===== config.mk =====
export PLATFORM = ihp-sg13g2
export DESIGN_NAME = uart_tx_fifo
export DESIGN_NICKNAME = d
export VERILOG_FILES = /design/src/rtl/uart_pkg.sv /design/src/rtl/uart_fifo_mem.sv /design/src/rtl/uart_tx_fifo.sv
export SDC_FILE = /design/constraint.sdc
export NUM_CORES = 1
export LEC_CHECK = 0
export ABC_CLOCK_PERIOD_IN_PS = 1400
export BUFFER_PORTS_ARGS = -buffer_cell sg13g2_buf_2
export CAP_MARGIN = 20
export CORE_MARGIN = 25
export CORE_UTILIZATION = 60
export DETAILED_ROUTE_END_ITERATION = 6
export PLACE_DENSITY = 0.81
export SYNTH_ARGS = -nofsm -noshare
export SYNTH_HDL_FRONTEND = slang
export SYNTH_HIERARCHICAL = 1
export SYNTH_SLANG_ARGS = --single-unit

===== constraint.sdc =====
create_clock -name clock -period 1.4 [get_ports clock]
set_input_delay 0.14 -clock clock [delete_from_list [all_inputs] [get_ports clock]]
set_output_delay 0.14 -clock clock [all_outputs]
set_load 0.05 [all_outputs]

===== src/rtl/uart_pkg.sv =====
// uart_pkg
// Shared definitions for the UART transmit path: byte width, the default
// FIFO depth and the launch-sequencer state encoding.
package uart_pkg;

  localparam int UART_DATA_W       = 8;
  localparam int TXF_DEFAULT_DEPTH = 16;

  typedef enum logic [1:0] {
    IDLE   = 2'd0,
    LAUNCH = 2'd1,
    WAIT   = 2'd2
  } txf_state_t;

endpackage


===== src/rtl/uart_fifo_mem.sv =====
// uart_fifo_mem
// Byte storage for the transmit FIFO: DEPTH entries of UART_DATA_W bits,
// synchronous write and combinational (asynchronous) read.
// Ports:
//   clock      - write clock
//   writeEn    - store writeData at writeAddr on the rising edge
//   writeAddr  - write pointer
//   writeData  - byte to store
//   readAddr   - read pointer
//   readData   - byte currently at readAddr
module uart_fifo_mem
  import uart_pkg::*;
#(
  parameter int DEPTH  = TXF_DEFAULT_DEPTH,
  parameter int ADDR_W = 4
) (
  input  logic                   clock,
  input  logic                   writeEn,
  input  logic [ADDR_W-1:0]      writeAddr,
  input  logic [UART_DATA_W-1:0] writeData,
  input  logic [ADDR_W-1:0]      readAddr,
  output logic [UART_DATA_W-1:0] readData
);

  logic [UART_DATA_W-1:0] mem [DEPTH];

  // Storage carries no reset; contents are meaningless until written.
  always_ff @(posedge clock) begin
    if (writeEn) begin
      mem[writeAddr] <= writeData;
    end
  end

  assign readData = mem[readAddr];

endmodule


===== src/rtl/uart_tx_fifo.sv =====
// uart_tx_fifo
// Circular byte FIFO plus launch sequencer in front of a UART transmitter.
// Bytes are accepted at up to one per clock and handed to the transmitter one
// frame at a time: a one-cycle tx_start pulse with tx_data, then a wait for the
// rising edge of tx_done before the next byte is launched.
// Ports:
//   clock     - single clock, rising edge
//   reset     - asynchronous, active-low reset
//   wr_data   - byte to enqueue
//   wr_en     - enqueue strobe
//   full      - count == DEPTH
//   empty     - count == 0
//   count     - stored bytes, not including the byte in flight
//   overflow  - sticky, set by a write attempted while full
//   tx_data   - byte presented to the transmitter
//   tx_start  - one-cycle launch pulse
//   tx_done   - transmitter frame-complete, rising edge used
//   busy      - a frame has been launched and is not yet complete
module uart_tx_fifo
  import uart_pkg::*;
#(
  parameter int DEPTH  = TXF_DEFAULT_DEPTH,
  parameter int ADDR_W = 4
) (
  input  logic                   clock,
  input  logic                   reset,
  input  logic [UART_DATA_W-1:0] wr_data,
  input  logic                   wr_en,
  output logic                   full,
  output logic                   empty,
  output logic [ADDR_W:0]        count,
  output logic                   overflow,
  output logic [UART_DATA_W-1:0] tx_data,
  output logic                   tx_start,
  input  logic                   tx_done,
  output logic                   busy
);

  localparam logic [ADDR_W:0] FullCount = (ADDR_W + 1)'(DEPTH);

  txf_state_t state;
  txf_state_t nextState;

  logic [ADDR_W-1:0]      wrPtr;
  logic [ADDR_W-1:0]      rdPtr;
  logic [ADDR_W:0]        countNext;
  logic [UART_DATA_W-1:0] readData;
  logic                   txDoneQ;
  logic                   doWrite;
  logic                   doPop;
  logic                   doneRise;

  // full is the registered flag, so a write in the same cycle as a pop out of
  // a full FIFO is still refused.
  assign doWrite  = wr_en && !full;
  assign doneRise = tx_done && !txDoneQ;

  uart_fifo_mem #(
    .DEPTH  (DEPTH),
    .ADDR_W (ADDR_W)
  ) fifoMem (
    .clock     (clock),
    .writeEn   (doWrite),
    .writeAddr (wrPtr),
    .writeData (wr_data),
    .readAddr  (rdPtr),
    .readData  (readData)
  );

  // State register.
  always_ff @(posedge clock or negedge reset) begin
    if (!reset) begin
      state <= IDLE;
    end else begin
      state <= nextState;
    end
  end

  // Next-state logic. The byte is popped on the edge that enters LAUNCH, so
  // tx_data is already valid during the cycle tx_start is high. Edges of
  // tx_done seen outside WAIT are ignored.
  always_comb begin
    nextState = state;
    doPop     = 1'b0;
    unique case (state)
      IDLE: begin
        if (!empty) begin
          nextState = LAUNCH;
          doPop     = 1'b1;
        end
      end
      LAUNCH: nextState = WAIT;
      WAIT: begin
        if (doneRise) begin
          nextState = IDLE;
        end
      end
      default: nextState = IDLE;
    endcase
  end

  // Occupancy after this edge; a simultaneous write and pop cancel out.
  always_comb begin
    countNext = count;
    unique case ({doWrite, doPop})
      2'b10:   countNext = count + 1'b1;
      2'b01:   countNext = count - 1'b1;
      default: countNext = count;
    endcase
  end

  // Pointers, count, flags and transmitter outputs, all registered.
  always_ff @(posedge clock or negedge reset) begin
    if (!reset) begin
      wrPtr    <= '0;
      rdPtr    <= '0;
      count    <= '0;
      full     <= 1'b0;
      empty    <= 1'b1;
      overflow <= 1'b0;
      tx_data  <= '0;
      tx_start <= 1'b0;
      busy     <= 1'b0;
      txDoneQ  <= 1'b0;
    end else begin
      txDoneQ  <= tx_done;
      count    <= countNext;
      full     <= (countNext == FullCount);
      empty    <= (countNext == '0);
      tx_start <= doPop;
      busy     <= (nextState != IDLE);
      if (doWrite) begin
        wrPtr <= wrPtr + 1'b1;
      end
      if (doPop) begin
        rdPtr   <= rdPtr + 1'b1;
        tx_data <= readData;
      end
      if (wr_en && full) begin
        overflow <= 1'b1;
      end
    end
  end

endmodule


; Word level (Yosys, flattened, before mapping)
; Memories as Yosys holds them, arrays and structs flattened. A register that Yosys moved wholly into a read port is not among the register bits.
; Cells that the tools add are included.
[word_totals]
input_bits = 12
n_memories = 1
reg_bits = 21
ramBits = 128
out_inout_bits = 18
word_cells = 37
[mem_list]
columns = name, depth, width, read_ports, rd_clocked_by_memory_dff, wr, line_no
row1 = fifoMem.mem, 16, 8, 1, 1, 1, uart_fifo_mem.sv:25  ; logic [UART_DATA_W-1:0] mem [DEPTH];
[classes]
n_mux = 8
eq_ne = 5
add_sub_neg = 4
n_reduce_logical = 9
[op_table]
columns = operator, count
row1 = $pmux W5 S2, 1
row2 = $add A4 B1 Y4 const B, 2
row3 = $pmux W2 S3, 1
row4 = $add A5 B1 Y5 const B, 1
row5 = $eq A5 B5 Y1 const B, 1
row6 = $logic_not A5 Y1, 1
row7 = $sub A5 B1 Y5 const B, 1
row8 = $eq A2 B1 Y1 const B, 2
row9 = $eq A2 B2 Y1 const B, 2
row10 = $mux W1, 4
row11 = $mux W2, 2
row12 = $logic_and A1 B1 Y1, 3
row13 = $logic_not A1 Y1, 3
row14 = $logic_not A2 Y1, 1
row15 = $reduce_bool A2 Y1, 1

; Logic depth before layout (Yosys ltp)
; Gate-level depths: netlist of the first run.
[logic_depth]
ltp_word = 5
depth_mapped = 7
mapped_depth_nobuf = 6

; Cells and area by module
; Netlist of the first run, hierarchy kept.
[by_module_without_submodules]
columns = mod, cells_per_inst, n_inst, seq_area_each_um2, area_per_inst_um2
row1 = uart_fifo_mem, 386, 1, 6270.6, 10922.1
row2 = uart_tx_fifo, 89, 1, 1371.7, 2135.5

; Worst setup path before layout of the first run
; No wires, ideal clock.
[synth_path]
path_type = reg2reg
start = reg full
end = mem fifoMem.mem[10][0]
required_time_ns = 1.277
arrival_ns = 1.021
stages_incl_launch_ff = 7
period_less_slack_ns = 1.145
n_path_buf = 2
setup_time_ns = 0.123
setup_slack_ns = 0.255
path_cell_list = dfrbpq_1 > nor2b_2 > buf_8 > nand3b_1 > nor2_1 > buf_8 > mux2_2
[synth_between]
elab_chain_cells = 4
[synth_rtl]
columns = item, line_no
row1 = "start, declared", uart_tx_fifo.sv:29  ; output logic full,
row2 = "start signal, assigned", uart_tx_fifo.sv:128  ; full <= (countNext == FullCount);
row3 = $logic_not A1 Y1, uart_tx_fifo.sv:55  ; assign doWrite = wr_en && !full;
row4 = $logic_and A1 B1 Y1, uart_tx_fifo.sv:55
row5 = via doWrite, uart_tx_fifo.sv:49  ; logic doWrite;
row6 = $mux W1, uart_fifo_mem.sv:29  ; if (writeEn) begin
row7 = $mux W1 (not written as such), uart_fifo_mem.sv:30  ; mem[writeAddr] <= writeData;
row8 = "end, declared", uart_fifo_mem.sv:25
; The timed path passes the listed nets, and every way through them passes these cells.

; Worst setup path in the final report of the first run
[layout_path]
start = in wr_en
end = mem fifoMem.mem[2][7]
[layout_between]
elab_chain_cells = 3
[layout_rtl]
columns = item, line_no
row1 = "start, declared", uart_tx_fifo.sv:28  ; input logic wr_en,
row2 = $logic_and A1 B1 Y1, uart_tx_fifo.sv:55
row3 = $mux W1, uart_fifo_mem.sv:29
row4 = $mux W1 (not written as such), uart_fifo_mem.sv:30
; Every way passes these cells.

==> impl_metrics.ini, run 1 <==
[run_status]
outcome = complete, but fails checks
violations = fanout limit

[synthesis]
synthFlopType = dfrbpq_1
synth.top_cells.by_area = dfrbpq_1 (59%), mux2_1 (18%), mux4_1 (9.3%)
synth_most_common_cell = dfrbpq_1
syn_inst = 475
netlist_top_cells_count = dfrbpq_1 (156), mux2_1 (130), mux4_1 (32)
syn_area_um2 = 13100
ys_ff_latch = 156
synth_top_area_share_pct = 58.5
yosysTopAreaCell = dfrbpq_1
yosysWarnings = 4
avgSynthCellArea_um2 = 27.5
yosysSeqAreaShare_pct = 58.5
ys_types = 34

[cells_and_area]
antenna_cells = 0
area_growth_pct = 20.9
final_nets = 716
layout-drive-gt1-share_pct = 17.0
final_area_um2 = 15800

[clocking]
clkSlewWorstSetupHoldPaths_ns = 0.02
cts-resized-gates = 0
cts.sinks = 156
htree_levels = 5
clk_latency_ns = 0.36
cts_root_buf = buf_8
numCtsBuffers = 49
clockBufferDepth = 3
cts_tree = done

[route]
drc = 0
wl_metal4_um = 503
first_iter_violations = 199
metal2_length_um = 11800
routed_wl_um = 21600
dr_wl_metal3_um = 9320
firstDrtPassIters = 4
vias = 4222
wl_per_cell_um = 30.7
ant_nets = 0
vias_per_cell = 5.98

[sta]
setup_viol = 0
tightest_slew_ns = 0.251
rsz0062_at_grt = false
max_freq_mhz = 773
drv_fanout = 1
hold_viol_final = 0
slew_violations = 0
timing.final.crit_share_pct = 92.3
hold_slack_ns = 0.0249
slew_headroom_pct = 90.0
fin_tns_setup_ns = 0
period_needed_ns = 1.29
skew_ns = 0.00794

[setup_path]
startpoint_type = input port
criticalPathCategory = in -> reg
end_kind = flop
critical_path_required_ns = 1.64
cp_max_fo = 5
slowest_delay_ns = 0.34
worst-path-buf-inv = 3
cp_slowest_cell = dlygate4sd3_1
arrival_ns = 1.53
cp_cell_sequence = dlygate4sd3_1 > buf_2 > nor2b_2 > nand3b_1 > nor3_2 > buf_1 > mux2_1
path_delay_family = simple AND/OR/NAND/NOR gates

[grt]
grt_overflow = 0
grt_pass1_wl_um = 33700
grt_usage_pct = 7.61
antenna_found_initial = 0
grt_max_degree = 17
grt_pass1_vias = 4649

[placed_design]
dpl_cell_area_um2 = 14200
port_buffers = 29
gp_congestion = 0.508
hpwlAfterDp_um = 15500

[floorplanning]
die_w_um = 198
die_area_um2 = 39000
tap_cells = 0
die_h_um = 198
ios = 30
core_um2 = 21100
start_util_pct = 61.9
rows = 38

[pwr]
seqPwrFrac_pct = 50.0
p_comb_share_pct = 25.4
p_switching_mw = 4.47
p_leak_nw = 467
power.share.switching_pct = 22.6
p_clk_share_pct = 24.6
irDropWorstVdd_mv = 11.4
p_int_mw = 15.3
p_per_area_nw_per_um2 = 1250

[flow_run]
cap_violations = 0

[worst_hold_path]
hold_path_class = in -> async
-- path summary, 6_finish.rpt --
path,start,end,slack (ns),cells past startpoint
max,wr_en,fifoMem/mem[2][7]$_DFFE_PP_,0.11,7
min,reset,count[2]$_DFF_PN0_,0.02,1
max reg2reg,rdPtr[2]$_DFFE_PN0P_,tx_data[4]$_DFFE_PN0P_,0.11,6
min reg2reg,overflow$_DFFE_PN0P_,overflow$_DFFE_PN0P_,0.29,1
max in group asynchronous,reset,rdPtr[2]$_DFFE_PN0P_,1.01,3
min in group clock,wr_data[3],fifoMem/mem[14][3]$_DFFE_PP_,0.03,2
-- layout make-up --
class,instances,area (um^2)
Timing Repair Buffer,100,942
Clock inverter,4,21.8
Sequential cell,156,7640
Clock buffer,49,1500
Multi-Input combinational cell,264,4720
Inverter,5,30.8
Tie cell,128,929
Fill cell,784,5310
-- what timing repair did --
item	CTS	global route
endpoints found under the hold margin	4	1
hold buffers	3	1
setup buffers	0	0
-- power by group through the flow --
stage | Combinational, mW | Clock [mW] | Sequential [mW]
floorplan | 3.86 | 0 | 9.88
global placement | 4.84 | 0 | 9.83
detailed placement | 4.98 | 0 | 9.91
CTS | 5.03 | 4.90 | 9.88
global route | 5.37 | 5.12 | 10.0
finish | 5.01 | 4.87 | 9.87
-- cells in the final DEF, fill, tap and decap left out, types with 4 or more instances in the layout --
master / instances
a22oi_1: 17
buf_16: 16
nand2_1: 12
inv_1: 7
nand2b_1: 5
nor2_1: 14
buf_8: 38
dlygate4sd3_1: 4
tiehi: 128
nand3_1: 4
nor3_1: 5
dfrbpq_1: 156
nor3_2: 4
buf_1: 43
xnor2_1: 13
buf_2: 46
mux2_1: 130
mux4_1: 32
mux2_2: 8
-- metrics by stage --
step           utilization, %  instances  worst slack [ns]  total power [mW]
2_1_floorplan               -        602             0.255              13.7
4_1_cts                  74.7        705            0.0975              19.8
5_1_grt                  74.8        706            0.0275              20.5
3_5_place_dp             67.3        649             0.126              14.9
3_3_place_gp             67.3        649             0.130              14.7
6_report                 74.8        706             0.107              19.8
-- sequential cells by signal (all words and copies together), names as in the netlist, 4 cells and up --
register / count
rdPtr: 4
wrPtr: 4
fifoMem/mem: 128
tx_data: 8
count: 5
-- worst register-to-register path: stages (launching register included) --
cell,delay [ns]
dfrbpq_1,0.22
buf_2,0.21
buf_2,0.17
mux4_1,0.25
a22oi_1,0.10
nand2_1,0.10
mux2_1,0.12
-- per-layer routing --
metal	global-route usage, %	vias up	share of wire, %
Metal5	0	-	0
Metal4	0.329	0	2.3
Metal3	11.9	70	43
Metal2	19.1	1930	55
Metal1	-	2222	-
-- cell families after synthesis --
kind of cell | count (synthesis) | synth area share, %
AO/OA/AOI/OAI | 23 | 1.90
multiplexers | 170 | 28.6
other | 1 | 0.0556
AND/OR/NAND/NOR | 57 | 4.03
flip-flops | 156 | 58.5
XOR/XNOR | 14 | 1.56
buffers and inverters | 54 | 5.31
No activity file was read; power rests on OpenSTA's default activity.
==> run 2, diff against run 1 <==
- CORE_UTILIZATION: 60 -> 62
- CTS_BUF_LIST: not set -> sg13g2_buf_2
- PLACE_DENSITY: 0.81 -> 0.84
==> impl_metrics.ini, run 2 (synthesis results as in run 1) <==
[sta]
timing.final.crit_share_pct = 91.7
rsz0062_at_grt = false
max_freq_mhz = 779
setup_viol = 0
hold_slack_ns = 0.0611
setup_slack_ns = 0.117
skew_ns = 0.0327
tightest_slew_ns = 0.420
slew_violations = 0
drv_fanout = 1
hold_viol_final = 0
period_needed_ns = 1.28
slew_headroom_pct = 83.2
fin_tns_setup_ns = 0

[placed_design]
gp_congestion = 0.496
place_ws_ns = 0.154
port_buffers = 29
hpwlAfterDp_um = 15200

[floorplanning]
tap_cells = 0
die_area_um2 = 38100
core_um2 = 20800
die_h_um = 195
rows = 38
ios = 30
start_util_pct = 62.9
die_w_um = 195

[cells_and_area]
final_common_cell = dfrbpq_1
finalCoreUtilization_pct = 71.0
final_nets = 713
regMostFlops = fifoMem/mem
area_growth_pct = 12.9
reg_top3 = fifoMem/mem: 128 flops, tx_data: 8 flops, count: 5 flops
layout-drive-gt1-share_pct = 17.5
nFillCells = 874
ff_latch_area_um2 = 7640
largest_reg_flops = 128
layout_common_cells = dfrbpq_1 (156), mux2_1 (130), tiehi (128)
antenna_cells = 0
multi_input_area_um2 = 4720

[route]
vias_per_cell = 6.07
drc = 0
routed_wl_um = 20800
firstDrtPassIters = 4
ant_nets = 0
first_iter_violations = 177
wl_per_cell_um = 29.5
vias = 4267

[clocking]
clk_latency_ns = 0.45
htree_levels = 5
ctsHoldBuffers = 10
cts.sinks = 156
clockBufferDepth = 3
cts_tree = done
cts_setup_buffers = 0
cts_root_buf = buf_2
numCtsBuffers = 49
clkSlewWorstSetupHoldPaths_ns = 0.07
cts-resized-gates = 0

[setup_path]
startpoint_type = flop
criticalPathCategory = reg -> reg
critical_path_required_ns = 1.71
cp_max_fo = 8
end_kind = flop
arrival_ns = 1.59

[worst_hold_path]
hold_path_class = in -> reg

[grt]
grt_pass1_vias = 4599
grt_usage_pct = 7.43
antenna_found_initial = 0
grt_max_degree = 17
grt_pass1_wl_um = 32900
grt_overflow = 0

[flow_run]
cap_violations = 0

[run_status]
outcome = complete, but fails checks
violations = fanout limit

[pwr]
finalPower_mw = 16.5
p_leak_nw = 471
p_per_area_nw_per_um2 = 1120
irDropWorstVdd_mv = 8.09
==> run 2: cell types whose count changed in the layout (fill, tap and decap cells not counted), sizes merged <==
cell         delta
buf             -9
dlygate4sd3     +6
==> run 2: critical path, stage by stage, from the launching register on <==
cell      delay (ns)
dfrbpq_1        0.37
buf_8           0.16
buf_2           0.14
mux4_1          0.17
a22oi_1         0.13
nand2_1         0.08
mux2_1          0.12
==> run 2: metrics by stage <==
| step | instances | area (um^2) |
|---|---|---|
| 2_1_floorplan | 602 | 14000 |
| 3_3_place_gp | 640 | 14100 |
| 3_5_place_dp | 640 | 14100 |
| 4_1_cts | 703 | 14700 |
| 5_1_grt | 703 | 14700 |
| 6_report | 703 | 14700 |
==> run 2: metal layers <==
layer	track usage [%]	share of wire (%)	wire length (um)	vias to the layer above
Metal5	0	0	0	-
Metal4	0	2.5	526	0
Metal3	11.1	42	8680	66
Metal2	19.6	56	11600	2006
Metal1	-	-	-	2195
==> run 2: final timing paths <==
path	from	end	slack [ns]	depth (start not counted)
min in group asynchronous	reset	tx_data[7]$_DFFE_PN0P_	0.30	2
min reg2reg	overflow$_DFFE_PN0P_	overflow$_DFFE_PN0P_	0.30	1
min	wr_data[5]	fifoMem/mem[6][5]$_DFFE_PP_	0.06	3
max reg2reg	rdPtr[0]$_DFFE_PN0P_	tx_data[0]$_DFFE_PN0P_	0.12	6
max	rdPtr[0]$_DFFE_PN0P_	tx_data[0]$_DFFE_PN0P_	0.12	6
max in group asynchronous	reset	full$_DFF_PN0_	0.77	3
==> run 2: area by class of cell <==
type | instances | share of cell area (%)
inverter | 5 | 0.209
multi-input combinational | 264 | 32.0
clock inverter | 4 | 0.148
sequential | 156 | 51.9
timing repair buffer | 97 | 6.48
tie | 128 | 6.30
clock buffer | 49 | 3.02
==> run 2: power breakdown <==
group	internal [mW]	switching [mW]
sequential	8.92	0.879
combinational	2.91	2.03
clock	0.698	1.05
total	12.5	3.96
==> run 3, diff against run 2 <==
- CTS_BUF_LIST: sg13g2_buf_2 -> sg13g2_buf_8
- PLACE_DENSITY: 0.84 -> 0.82
==> impl_metrics.ini, run 3 (synthesis results as in run 1) <==
[route]
vias = 4245
routed_wl_um = 21400
firstDrtPassIters = 5
wl_per_cell_um = 30.7
ant_nets = 0
drc = 0
first_iter_violations = 203
vias_per_cell = 6.11

[setup_path]
crit_top_cell = buf_1
end_kind = flop
r2r-start = rdPtr[0]$_DFFE_PN0P_
criticalPathCategory = reg -> reg
arrival_ns = 1.48
slowest_delay_ns = 0.25
startpoint_type = flop
cp-startpoint = rdPtr[0]$_DFFE_PN0P_
cp_max_fo = 6
cp_slowest_cell = buf_1
critical_path_required_ns = 1.58
cp_cell_sequence = buf_1 > buf_1 > mux4_1 > a22oi_1 > nand2_1 > mux2_1

[sta]
max_freq_mhz = 770
hold_viol_final = 0
hold_slack_ns = 0.0452
skew_ns = 0.00572
timing.final.crit_share_pct = 92.8
slew_violations = 0
fin_tns_setup_ns = 0
rsz0062_at_grt = false
drv_fanout = 1
period_needed_ns = 1.30
setup_slack_ns = 0.101
setup_viol = 0
tightest_slew_ns = 0.256
slew_headroom_pct = 89.8

[cells_and_area]
antenna_cells = 0
finalCoreUtilization_pct = 73.8
largest_reg_flops = 128
area_growth_pct = 17.4
layout-drive-gt1-share_pct = 17.3
nFillCells = 788
final_nets = 705
final_common_cell = dfrbpq_1
layout.cells.non_filler = 695
reg_top3 = fifoMem/mem: 128 flops, tx_data: 8 flops, count: 5 flops
layout_common_cells = dfrbpq_1 (156), mux2_1 (130), tiehi (128)
regMostFlops = fifoMem/mem
final_area_um2 = 15300

[pwr]
seqPwrFrac_pct = 52.6
p_switching_mw = 4.31
power.share.switching_pct = 23.0
p_leak_nw = 463
finalPower_mw = 18.8
p_int_mw = 14.5
p_per_area_nw_per_um2 = 1220
irDropWorstVdd_mv = 42.6
p_comb_share_pct = 26.8
p_clk_share_pct = 20.7

[clocking]
clockBufferDepth = 3
cts_tree = done
cts-resized-gates = 0
cts.sinks = 156
htree_levels = 5
clk_latency_ns = 0.30
clkSlewWorstSetupHoldPaths_ns = 0.03
cts_root_buf = buf_8
numCtsBuffers = 49

[placed_design]
place_inst = 641
port_buffers = 29
gp_congestion = 0.502
hpwlAfterDp_um = 15200
dpl_cell_area_um2 = 14100
place_ws_ns = 0.127

[worst_hold_path]
min_from = wr_en
hold_path_class = in -> reg

[grt]
grt_max_degree = 17
grt_usage_pct = 7.67
antenna_found_initial = 0
grt_pass1_wl_um = 33800
grt_pass1_vias = 4670
grt_overflow = 0

[floorplanning]
ios = 30
start_util_pct = 62.9
die_w_um = 195
tap_cells = 0
die_h_um = 195
die_area_um2 = 38100
core_um2 = 20800
rows = 38

[run_status]
outcome = complete, but fails checks
violations = fanout limit

[flow_run]
cap_violations = 0
-- run 3: repair_timing --
action / CTS / global route
endpoints found under the hold margin: 1 / 0
setup buffers: 0 / 0
hold buffers: 1 / 0
-- run 3: path summary, 6_finish.rpt --
check	endpoint	cells past startpoint	slack, ns
max in group asynchronous	tx_data[3]$_DFFE_PN0P_	2	1.00
hold / removal	overflow$_DFFE_PN0P_	2	0.05
setup reg to reg	tx_data[4]$_DFFE_PN0P_	6	0.10
setup / recovery	tx_data[4]$_DFFE_PN0P_	6	0.10
hold reg to reg	overflow$_DFFE_PN0P_	1	0.29
min in group asynchronous	wrPtr[1]$_DFFE_PN0P_	1	0.09
-- run 3: critical path, delay by kind of cell (launching register included) --
kind,cells,cell delay [ns]
AOI/OAI and AO/OA,1,0.13
buffers and inverters,2,0.46
DFF,1,0.20
muxes,2,0.32
and+or+nand+nor,1,0.07
-- run 3: power groups by stage --
stage                     sequential (mW)  clock (mW)  combinational (mW)
after floorplan                      9.88           0                3.86
after global placement               9.81           0                4.83
after detailed placement             9.90           0                4.98
after CTS                            9.87        3.90                5.04
after global routing                 10.0        4.10                5.38
final                                9.86        3.88                5.02
-- run 3: per-layer routing --
layer	track usage, %	wire (um)	vias up
Metal1	-	-	2191
Metal3	11.7	9140	67
Metal5	0	3	-
Metal4	0.194	434	2
Metal2	19.7	11800	1985
-- run 3: final cells by class --
cell class / instances / area [um^2] / area share [%]
Sequential cell: 156 / 7640 / 49.9
Multi-Input combinational cell: 264 / 4720 / 30.8
Clock buffer: 49 / 1160 / 7.54
Tie cell: 128 / 929 / 6.06
Timing Repair Buffer: 89 / 829 / 5.41
Inverter: 5 / 30.8 / 0.201
Clock inverter: 4 / 21.8 / 0.142
